### src/rtl/correlation_pkg.sv
// Shared definitions for the correlator datapath.
//
// Contents:
//   CORR_DATA_W  - sample width in bits.
//   CORR_TAPS    - correlator window length.
//   CORR_OUT_W   - width of the correlator result.
//   corr_state_e - window-feeder FSM encoding (FILL while the window is
//                  still filling, RUN once it has filled and windows are
//                  emitted at the stride rate).
package correlation_pkg;

  localparam int CORR_DATA_W = 4;
  localparam int CORR_TAPS   = 10;
  localparam int CORR_OUT_W  = 12;

  typedef enum logic {
    FILL = 1'b0,
    RUN  = 1'b1
  } corr_state_e;

endpackage : correlation_pkg

### src/rtl/correlation_tap_shift.sv
// TAPS x DATA_W shift register that holds the correlator window.
//
// Ports:
//   clock    - rising-edge clock.
//   reset    - asynchronous active-low reset; clears every tap.
//   clear    - synchronous clear of every tap; has priority over shift_en.
//   shift_en - shift the window by one sample this cycle.
//   sample   - sample that enters at the newest end of the window.
//   taps     - window contents; taps[0] is the oldest sample and
//              taps[TAPS-1] is the newest.
module correlation_tap_shift
  import correlation_pkg::*;
#(
  parameter int DATA_W = CORR_DATA_W,
  parameter int TAPS   = CORR_TAPS
) (
  input  logic                         clock,
  input  logic                         reset,
  input  logic                         clear,
  input  logic                         shift_en,
  input  logic [DATA_W-1:0]            sample,
  output logic [TAPS-1:0][DATA_W-1:0]  taps
);

  // NOTE: the taps sit in flops rather than a RAM, so they take the
  // asynchronous reset; the window must read as all zeros straight out of
  // reset, not just after TAPS samples have pushed the old contents out.
  always_ff @(posedge clock or negedge reset) begin
    if (!reset) begin
      taps <= '0;
    end else if (clear) begin
      taps <= '0;
    end else if (shift_en) begin
      // NOTE: non-blocking assignment, so every tap reads its neighbour's
      // pre-edge value and the whole window moves by exactly one place.
      taps <= {sample, taps[TAPS-1:1]};
    end
  end

endmodule : correlation_tap_shift

### src/rtl/correlation_window_feeder.sv
// Upstream stage of the 10-tap correlator. Turns a serial stream of samples
// (valid/ready) into a sliding window of the last TAPS samples, presented in
// parallel with a window-valid handshake. A window is only offered once the
// window has filled, then once every STRIDE new samples. Taps never change
// while an offered window is waiting to be taken.
//
// Ports:
//   clock      - rising-edge clock.
//   reset      - asynchronous active-low reset.
//   flush      - synchronous clear of window, counters and win_valid; wins
//                over a sample accepted in the same cycle.
//   in_sample  - serial input sample.
//   in_valid   - in_sample is valid.
//   in_ready   - a sample can be accepted this cycle.
//   x_0..x_9   - window taps, x_0 oldest and x_9 newest.
//   win_valid  - x_0..x_9 hold a complete window for the correlator.
//   win_ready  - correlator takes the window this cycle.
//   fill_count - number of valid samples in the window, saturates at TAPS.
module correlation_window_feeder
  import correlation_pkg::*;
#(
  parameter int DATA_W = CORR_DATA_W,
  parameter int TAPS   = CORR_TAPS,
  parameter int STRIDE = 1
) (
  input  logic                        clock,
  input  logic                        reset,
  input  logic                        flush,
  input  logic [DATA_W-1:0]           in_sample,
  input  logic                        in_valid,
  output logic                        in_ready,
  output logic [DATA_W-1:0]           x_0,
  output logic [DATA_W-1:0]           x_1,
  output logic [DATA_W-1:0]           x_2,
  output logic [DATA_W-1:0]           x_3,
  output logic [DATA_W-1:0]           x_4,
  output logic [DATA_W-1:0]           x_5,
  output logic [DATA_W-1:0]           x_6,
  output logic [DATA_W-1:0]           x_7,
  output logic [DATA_W-1:0]           x_8,
  output logic [DATA_W-1:0]           x_9,
  output logic                        win_valid,
  input  logic                        win_ready,
  output logic [$clog2(TAPS+1)-1:0]   fill_count
);

  localparam int CNT_W = $clog2(TAPS + 1);

  // The port list is hard-wired to ten taps.
  if (TAPS != 10) begin : g_bad_taps
    $error("correlation_window_feeder: TAPS must be 10");
  end
  if (STRIDE < 1 || STRIDE > TAPS) begin : g_bad_stride
    $error("correlation_window_feeder: STRIDE must be in 1..TAPS");
  end

  corr_state_e             state_q, state_d;
  logic [CNT_W-1:0]        fill_q, fill_d;
  logic [CNT_W-1:0]        stride_q, stride_d;
  logic                    win_valid_q, win_valid_d;
  logic                    accept;
  logic [TAPS-1:0][DATA_W-1:0] taps;

  // Backpressure only while an offered window is still untaken, so the taps
  // cannot move underneath the correlator.
  assign in_ready = ~(win_valid_q & ~win_ready);
  assign accept   = in_valid & in_ready;

  correlation_tap_shift #(
    .DATA_W (DATA_W),
    .TAPS   (TAPS)
  ) u_tap_shift (
    .clock    (clock),
    .reset    (reset),
    .clear    (flush),
    .shift_en (accept & ~flush),
    .sample   (in_sample),
    .taps     (taps)
  );

  always_ff @(posedge clock or negedge reset) begin
    if (!reset) begin
      state_q     <= FILL;
      fill_q      <= '0;
      stride_q    <= '0;
      win_valid_q <= 1'b0;
    end else begin
      state_q     <= state_d;
      fill_q      <= fill_d;
      stride_q    <= stride_d;
      win_valid_q <= win_valid_d;
    end
  end

  always_comb begin
    // NOTE: every output of this block gets a default before any branch, so
    // no path can leave one unassigned and infer a latch.
    state_d     = state_q;
    fill_d      = fill_q;
    stride_d    = stride_q;
    win_valid_d = win_valid_q;

    // A taken window drops win_valid unless the same edge completes the
    // next window; the assignments below then set it again.
    if (win_valid_q && win_ready) begin
      win_valid_d = 1'b0;
    end

    if (flush) begin
      state_d     = FILL;
      fill_d      = '0;
      stride_d    = '0;
      win_valid_d = 1'b0;
    end else if (accept) begin
      unique case (state_q)
        FILL: begin
          fill_d = fill_q + CNT_W'(1);
          if (fill_q == CNT_W'(TAPS - 1)) begin
            state_d     = RUN;
            stride_d    = '0;
            win_valid_d = 1'b1;
          end
        end
        RUN: begin
          // fill_count holds at TAPS; only the stride counter advances.
          if (stride_q == CNT_W'(STRIDE - 1)) begin
            stride_d    = '0;
            win_valid_d = 1'b1;
          end else begin
            stride_d = stride_q + CNT_W'(1);
          end
        end
        default: begin
          state_d = FILL;
        end
      endcase
    end
  end

  assign win_valid  = win_valid_q;
  assign fill_count = fill_q;

  assign x_0 = taps[0];
  assign x_1 = taps[1];
  assign x_2 = taps[2];
  assign x_3 = taps[3];
  assign x_4 = taps[4];
  assign x_5 = taps[5];
  assign x_6 = taps[6];
  assign x_7 = taps[7];
  assign x_8 = taps[8];
  assign x_9 = taps[9];

endmodule : correlation_window_feeder
### config.mk
export PLATFORM = asap7
export DESIGN_NAME = correlation_window_feeder
export DESIGN_NICKNAME = d
export VERILOG_FILES = /design/src/rtl/correlation_pkg.sv /design/src/rtl/correlation_tap_shift.sv /design/src/rtl/correlation_window_feeder.sv
export SDC_FILE = /design/constraint.sdc
export NUM_CORES = 1
export LEC_CHECK = 0
export BUFFER_PORTS_ARGS = -buffer_cell BUFx2_ASAP7_75t_R
export CAP_MARGIN = 10
export CORE_ASPECT_RATIO = 1.75
export CORE_MARGIN = 1.2
export CORE_UTILIZATION = 40
export CORNER = BC
export DETAILED_ROUTE_END_ITERATION = 16
export SLEW_MARGIN = 10
export SYNTH_ARGS = -nofsm -noshare
export SYNTH_HDL_FRONTEND = slang
export SYNTH_SLANG_ARGS = --single-unit
### constraint.sdc
# times in ps, capacitances in fF
create_clock -name clock -period 370 [get_ports clock]
set_input_delay 74 -clock clock [delete_from_list [all_inputs] [get_ports clock]]
set_output_delay 74 -clock clock [all_outputs]
set_load 2 [all_outputs]
==> flow_summary.json, run 1 <==
{
  "synth_flop_cell": "DFFASRHQNx1",
  "numCtsBuffers": 5,
  "routed_wl_um": 667,
  "final_common_cell": "BUFx2",
  "critPathKind": "reg2out",
  "postLayoutSetupSlackWorst_ps": 157.9,
  "first_global_vias": 2337,
  "cp.arrival_ps": 138,
  "die_x_um": 9.504,
  "hold_class": "in2reg",
  "clk_pin_slew_ps": 21,
  "layout_common_cells": "56 x BUFx2, 51 x INVx1, 50 x DFFASRHQNx1, 50 x TIEHIx1",
  "root_buffer": "BUFx4",
  "ir_drop_uv": 2325,
  "drc": 0,
  "timing.slew.headroom": 0.4744,
  "place_inst": 419,
  "cts_tree": "built",
  "antennaDiodeCount": 0,
  "maxCapViolCount": 0,
  "hold_violations": 0,
  "grt_util_m3": 0.1282,
  "start_util": 0.4142,
  "r2r_cells": 5,
  "hold_buffers": 0,
  "grt_util_m4": 0.02227,
  "start_kind": "flop",
  "gp_congestion": 0.5255,
  "portBuffers": 54,
  "period_share": 0.5733,
  "rsz0062_at_grt": "false",
  "stdcell_count": 427,
  "fmax_ghz": 4.715,
  "powerDensity_nw_per_um2": 7585,
  "crit_fanout": 4,
  "fin_area_sq_um": 43.59,
  "rrSetupSlack_ps": 182,
  "setup_violations": 0,
  "final_max_slew_viol_count": 0,
  "fin_nets": 345,
  "area_growth_pct": 23.40,
  "die_area_sq_um": 141.0,
  "die_y_um": 14.83,
  "tns_ps": 0,
  "ios": 55,
  "tightest_slew_ps": 168.2,
  "end_kind": "output pin",
  "overflow": 0,
  "route.vias.total": 2389,
  "dpl-instance-area_sq_um": 42.87,
  "row_count": 45,
  "grt_start_max_net_pins": 51,
  "r2r-start": "win_valid",
  "reg2reg_to": "fill_count[1]",
  "nFillCells": 493,
  "drt-initial-drc-count": 65,
  "grt_pass1_wl_um": 1121,
  "drive_gt1_frac": 0.3531,
  "dp_slack_ps": 143.2,
  "multi_input_comb_area_sq_um": 12.67,
  "avgViaCountPerCell": 5.595,
  "period_needed_ps": 212.1,
  "cts_resized": 0,
  "grt.total_usage": 0.06114,
  "crit_path_end": "in_ready",
  "status": "finished, final reports clean",
  "regArea_sq_um": 18.95,
  "yosysWarningCount": 1,
  "power.leakage_nw": 18.64,
  "fp.coreArea_sq_um": 85.29,
  "syn_area_sq_um": 35.33,
  "synth.distinct_cells": 25,
  "ys_seq_area_frac": 0.5365,
  "ant_nets": 0,
  "post-cts-setup-buffers": 0,
  "skew_ps": 2.969,
  "crit_start": "win_valid",
  "syn-mean-instance-area_sq_um": 0.1484,
  "grt.busiest_layer": "M3",
  "async_flop_share": 1.000,
  "cts.sinks": 50,
  "clk_path_buf_depth": 2,
  "dp_hpwl_um": 472.1,
  "wire_per_inst_um": 1.562,
  "use_m2": 0.1231,
  "cp.required_ps": 296,
  "synth-seq-cells": 50,
  "postSynthCellCount": 238,
  "dr.pass1.iters": 2,
  "clock_latency_ps": 44,
  "htreeDepth": 2
}
==> area by class of cell <==
class | count | area share
sequential | 50 | 0.4348
multi-input combinational | 121 | 0.2906
timing repair buffer | 57 | 0.09632
tap | 90 | 0.06020
inverter | 51 | 0.05117
tie | 50 | 0.05017
clock buffer | 7 | 0.01505
clock inverter | 1 | 0.001672
==> critical path, stage by stage (launching register included) <==
cell	delay, ps
DFFASRHQNx1	55
NOR2x1	16
INVx1	8
BUFx2	15
==> kinds of logic (layout without fill, tap and decap cells) <==
kind of cell	count (synthesis)	count (layout)	synth area share
other cells	1	50	0.001238
buf+inv	66	116	0.1036
simple gates	61	61	0.1581
compound gates	57	57	0.1865
flops	50	50	0.5365
xor+xnor	3	3	0.01403
==> power by group <==
part	total (mW)	internal, mW	switching (mW)
Sequential	0.153	0.145	0.00866
Clock	0.105	0.0410	0.0636
Combinational	0.0728	0.0311	0.0417
Total	0.331	0.217	0.114
==> how the worst min path moves through the flow <==
| stage | startpoint | to | depth (start not counted) |
|---|---|---|---|
| global route | flush | state_q | 2 |
| global placement | fill_count[3] | fill_count[3] | 2 |
| floorplan | fill_count[3] | fill_count[3] | 2 |
| CTS | flush | state_q | 2 |
| finish | flush | state_q | 2 |
| detailed placement | fill_count[3] | fill_count[3] | 2 |
==> synth_stat cells (2+ instances only) <==
library cell / n / area share
INVx1: 51 / 0.063
NOR2x1: 5 / 0.012
AO21x1: 3 / 0.0074
AND4x1: 4 / 0.012
AOI21x1: 3 / 0.0099
OA211x2: 42 / 0.14
BUFx6f: 4 / 0.017
NAND2x1: 42 / 0.10
OR4x1: 2 / 0.0058
OR3x1: 2 / 0.0050
BUFx3: 3 / 0.0074
XNOR2x2: 2 / 0.0091
BUFx2: 8 / 0.017
OA21x2: 6 / 0.017
OAI21x1: 2 / 0.0066
DFFASRHQNx1: 50 / 0.54
==> per-stage QoR <==
step,total power [mW],hold WS (ps),utilization
final,0.3306,38.28,0.5111
after global placement,0.2301,55.82,0.5026
after floorplan,0.2090,52.36,-
after global routing,0.3440,37.37,0.5111
after CTS,0.3349,37.45,0.5111
after detailed placement,0.2303,55.49,0.5026
==> flip-flops by register name, summed over array words and instances (netlist names) <==
name              flops
u_tap_shift.taps     40
stride_q              4
state_q               1
fill_count            4
win_valid             1
==> layer usage <==
| layer | up-vias | share of wire | wire length (um) |
|---|---|---|---|
| M3 | 110 | 0.53 | 353 |
| M4 | 36 | 0.067 | 45 |
| M1 | 909 | - | - |
| M2 | 1334 | 0.36 | 238 |
| M5 | 0 | 0.043 | 29 |
| M7 | - | 0 | 0 |
| M6 | 0 | 0 | 0 |
Power figures use the tool's default switching activity.
==> run 2: changes to the inputs <==
clock period = 210 ps   (was 370 ps; I/O delays follow)
==> run 2 against run 1 <==
- combinational power up 79%
- non-clock buffer count grew 3
- sequential power rose by 76%
- global-route usage is 0.083 points lower
- cell count is 0.70% higher
- wire length rose by 0.15%
- hold slack lost 31 ps
- die area is the same
- sequential share of layout area fell by 0.64 points
- register-to-register slack worse by 150 ps
- critical endpoint unchanged
==> flow_summary.json, run 2 (same netlist as run 1, synthesis figures left out) <==
{
  "status": "finished, final reports clean",
  "area_growth_pct": 25.26,
  "post-cts-setup-buffers": 0,
  "whs_ps": 7.216,
  "gp_congestion": 0.5332,
  "first_global_vias": 2406,
  "drt-initial-drc-count": 35,
  "overflow": 0,
  "setup_violations": 0,
  "grt_pass1_wl_um": 1109,
  "row_count": 45,
  "cts_tree": "built",
  "use_m2": 0.1187,
  "p_clk_frac": 0.369,
  "switching_share": 0.3297,
  "period_needed_ps": 180.0,
  "dr.pass1.iters": 3,
  "power.leakage_nw": 19.28,
  "place_inst": 422,
  "grt_util_m4": 0.02197,
  "fmax_ghz": 5.556,
  "rsz0062_at_grt": "false",
  "start_kind": "flop",
  "cts_resized": 0,
  "hold_violations": 0,
  "powerDensity_nw_per_um2": 14320,
  "ios": 55,
  "final_max_slew_viol_count": 0,
  "start_util": 0.4142,
  "fin_nets": 348,
  "antennaDiodeCount": 0,
  "seqPwrFrac": 0.425,
  "die_y_um": 14.83,
  "p_comb_frac": 0.205,
  "dp_hpwl_um": 467.9,
  "route.vias.total": 2465,
  "rrSetupSlack_ps": 33,
  "hold_buffers": 0,
  "maxCapViolCount": 0,
  "ant_nets": 0,
  "hold_class": "in2reg",
  "tns_ps": 0,
  "postLayoutSetupSlackWorst_ps": 30.02,
  "crit_fanout": 4,
  "clk_path_buf_depth": 2,
  "root_buffer": "BUFx4",
  "grt_start_max_net_pins": 51,
  "routed_wl_um": 668,
  "grt_util_m3": 0.1265,
  "tightest_slew_ps": 89.50,
  "reg2reg_to": "u_tap_shift.taps[31]",
  "dpl-instance-area_sq_um": 43.24,
  "cp.required_ps": 168,
  "grt.busiest_layer": "M3",
  "avgViaCountPerCell": 5.733,
  "stdcell_count": 430,
  "hold_depth": 2,
  "fin_area_sq_um": 44.25,
  "largest_reg_flops": 40,
  "clk_pin_slew_ps": 22,
  "end_kind": "output pin",
  "cp.arrival_ps": 138,
  "wire_per_inst_um": 1.553,
  "final_common_cell": "BUFx2",
  "critPathKind": "reg2out",
  "die_x_um": 9.504,
  "r2r-start": "win_valid",
  "drive_gt1_frac": 0.3588,
  "p_sw_mw": 0.2089,
  "grt.total_usage": 0.06031,
  "timing.slew.headroom": 0.7203,
  "whs_endpoint": "state_q",
  "layout_common_cells": "54 x BUFx2, 51 x INVx1, 50 x DFFASRHQNx1, 50 x TIEHIx1",
  "r2r_cells": 3,
  "min-delay-start": "flush",
  "htreeDepth": 2,
  "skew_ps": 2.984,
  "intPower_mw": 0.4247,
  "numCtsBuffers": 5,
  "fp.coreArea_sq_um": 85.29,
  "cts.sinks": 50,
  "dp_slack_ps": 37.76,
  "period_share": 0.8571,
  "ir_drop_uv": 4362,
  "drc": 0,
  "top_register": "u_tap_shift.taps",
  "portBuffers": 54,
  "clock_latency_ps": 44,
  "die_area_sq_um": 141.0
}
## run 2: worst max-delay path by stage
stage	startpoint	to	slack, ps	depth (start not counted)
floorplan	win_valid	fill_count[3]	56	4
global placement	win_ready	stride_q[3]	40	5
detailed placement	win_ready	stride_q[3]	38	5
CTS	win_valid	in_ready	30	3
global route	win_valid	in_ready	26	3
finish	win_valid	in_ready	30	3
## run 2: worst max-delay path: stages (launching register included)
cell and delay (ps):
DFFASRHQNx1 54, NOR2x1 16, INVx1 8, BUFx2 15
## run 2: metrics by stage
stage | utilization | power (mW)
floorplan | - | 0.3682
global placement | 0.5070 | 0.4074
detailed placement | 0.5070 | 0.4077
CTS | 0.5188 | 0.6389
global route | 0.5188 | 0.6546
finish | 0.5188 | 0.6337
## run 2: layout make-up
cell class | instances | area, sq um
clock buffer | 7 | 0.9185
clock inverter | 1 | 0.08748
fill | 501 | 41.04
inverter | 51 | 2.231
multi-input combinational | 121 | 12.67
sequential | 50 | 18.95
tap | 90 | 2.624
tie | 50 | 2.187
timing repair buffer | 60 | 4.578
## run 2: power groups by stage
stage          sequential (mW)  clock [mW]  combinational [mW]
3_5_place_dp             0.277           0               0.131
3_3_place_gp             0.277           0               0.130
5_1_grt                  0.271       0.245               0.138
6_report                 0.269       0.234               0.130
4_1_cts                  0.270       0.238               0.131
2_1_floorplan            0.275           0              0.0928
## run 2: routing by layer
metal / wire, um / up-vias
M3: 348 / 121
M6: 0 / 0
M5: 32 / 0
M1: - / 916
M4: 48 / 36
M2: 239 / 1392
M7: 0 / -
==> run 3: changes to the inputs <==
PLACE_DENSITY = 0.72   (was default)
==> run 3 against run 2 <==
- clock power is 20% lower
- largest cell class unchanged
- count of clock-buffer cells in the layout is 1 lower
- via count is 0.77% lower
- register-to-register slack better by 3 ps
- sequential share of layout area is 0.34 points higher
- maximum frequency is 1.3% higher
- combinational power hardly changed
- wire length stayed put
- setup slack better by 2.3 ps
- sequential power hardly changed
==> flow_summary.json, run 3 (same netlist as run 1, synthesis figures left out) <==
{
  "status": "finished, final reports clean",
  "root_buffer": "BUFx4",
  "period_share": 0.8459,
  "power.leakage_nw": 18.92,
  "start_util": 0.4142,
  "cts_tree": "built",
  "post-cts-setup-buffers": 0,
  "maxCapViolCount": 0,
  "route.vias.total": 2446,
  "dr.pass1.iters": 2,
  "fmax_ghz": 5.629,
  "numCtsBuffers": 5,
  "rsz0062_at_grt": "false",
  "stdcell_count": 429,
  "skew_ps": 3.092,
  "final_max_slew_viol_count": 0,
  "top_register": "u_tap_shift.taps",
  "hold_violations": 0,
  "grt_pass1_wl_um": 1104,
  "drive_gt1_frac": 0.3569,
  "hold_class": "in2async",
  "routed_wl_um": 668,
  "crit_start": "win_valid",
  "ir_drop_uv": 3004,
  "cp.arrival_ps": 136,
  "gp_congestion": 0.5236,
  "avgViaCountPerCell": 5.702,
  "hold_buffers": 0,
  "grt_start_max_net_pins": 43,
  "crit_fanout": 4,
  "fin_nets": 347,
  "cts.sinks": 50,
  "period_needed_ps": 177.6,
  "end_kind": "output pin",
  "tightest_slew_ps": 82.08,
  "cts_resized": 0,
  "htreeDepth": 2,
  "powerDensity_nw_per_um2": 13390,
  "largest_reg_flops": 40,
  "overflow": 0,
  "nFillCells": 465,
  "tns_ps": 0,
  "clk_pin_slew_ps": 21,
  "layout_common_cells": "55 x BUFx2, 51 x INVx1, 50 x DFFASRHQNx1, 50 x TIEHIx1",
  "clk_path_buf_depth": 2,
  "drc": 0,
  "ant_nets": 0,
  "timing.slew.headroom": 0.7435,
  "ios": 55,
  "first_global_vias": 2347,
  "dp_hpwl_um": 480.9,
  "die_x_um": 9.504,
  "wire_per_inst_um": 1.557,
  "fin_util": 0.5147,
  "cp.required_ps": 168,
  "critPathKind": "reg2out",
  "row_count": 45,
  "start_kind": "flop",
  "antennaDiodeCount": 0,
  "clock_latency_ps": 44,
  "setup_violations": 0,
  "r2r-start": "win_valid",
  "area_growth_pct": 24.27,
  "fp.coreArea_sq_um": 85.29,
  "final_common_cell": "BUFx2",
  "grt.total_usage": 0.05977,
  "die_area_sq_um": 141.0,
  "place_inst": 421,
  "portBuffers": 54,
  "drt-initial-drc-count": 65,
  "die_y_um": 14.83
}
-- run 3: changes by cell type in the layout (fill, tap and decap cells not counted), sizes merged --
cell / delta
BUF: -2
INV: +1
-- run 3: area by class of cell --
cell class	instances	area [sq um]	share of cell area
multi-input combinational	121	12.67	0.2886
tie	50	2.187	0.04982
tap	90	2.624	0.05978
clock inverter	2	0.1604	0.003653
inverter	51	2.231	0.05081
timing repair buffer	59	4.491	0.1023
sequential	50	18.95	0.4318
clock buffer	6	0.5832	0.01328
-- run 3: power breakdown --
part,internal [mW],switching [mW]
Sequential,0.254,0.0151
Clock,0.0693,0.119
Combinational,0.0559,0.0741
Total,0.380,0.208
-- run 3: stage by stage --
stage	hold slack, ps	total power, mW	setup WS [ps]	instance area [sq um]
global route	2.063	0.6106	27.60	43.90
global placement	51.79	0.4063	37.21	43.16
floorplan	25.10	0.3682	55.93	37.47
detailed placement	51.97	0.4074	35.48	43.16
CTS	3.409	0.5921	30.72	43.90
finish	3.826	0.5877	32.35	43.90
-- run 3: metal layers --
metal | part of all wire | routed length (um) | up-vias | GRT usage
M6 | 0 | 0 | 0 | 0
M2 | 0.36 | 238 | 1378 | 0.1205
M1 | - | - | 913 | -
M3 | 0.51 | 344 | 116 | 0.1225
M4 | 0.073 | 49 | 39 | 0.02080
M7 | 0 | 0 | - | 0
M5 | 0.054 | 36 | 0 | 0.02827
-- run 3: critical path, stage by stage (launching register included) --
cell and delay (ps):
DFFASRHQNx1 54, NOR2x1 15, INVx1 8, BUFx2 15
-- run 3: path summary, 6_finish.rpt --
path	endpoint	slack, ps	cells after the start
min in group clock	state_q	7	2
worst max register to register	fill_count[3]	36	4
max in group asynchronous	u_tap_shift.taps[17]	149	2
worst min-delay path	u_tap_shift.taps[2]	4	1
worst max-delay path	in_ready	32	3
worst min register to register	fill_count[3]	55	2
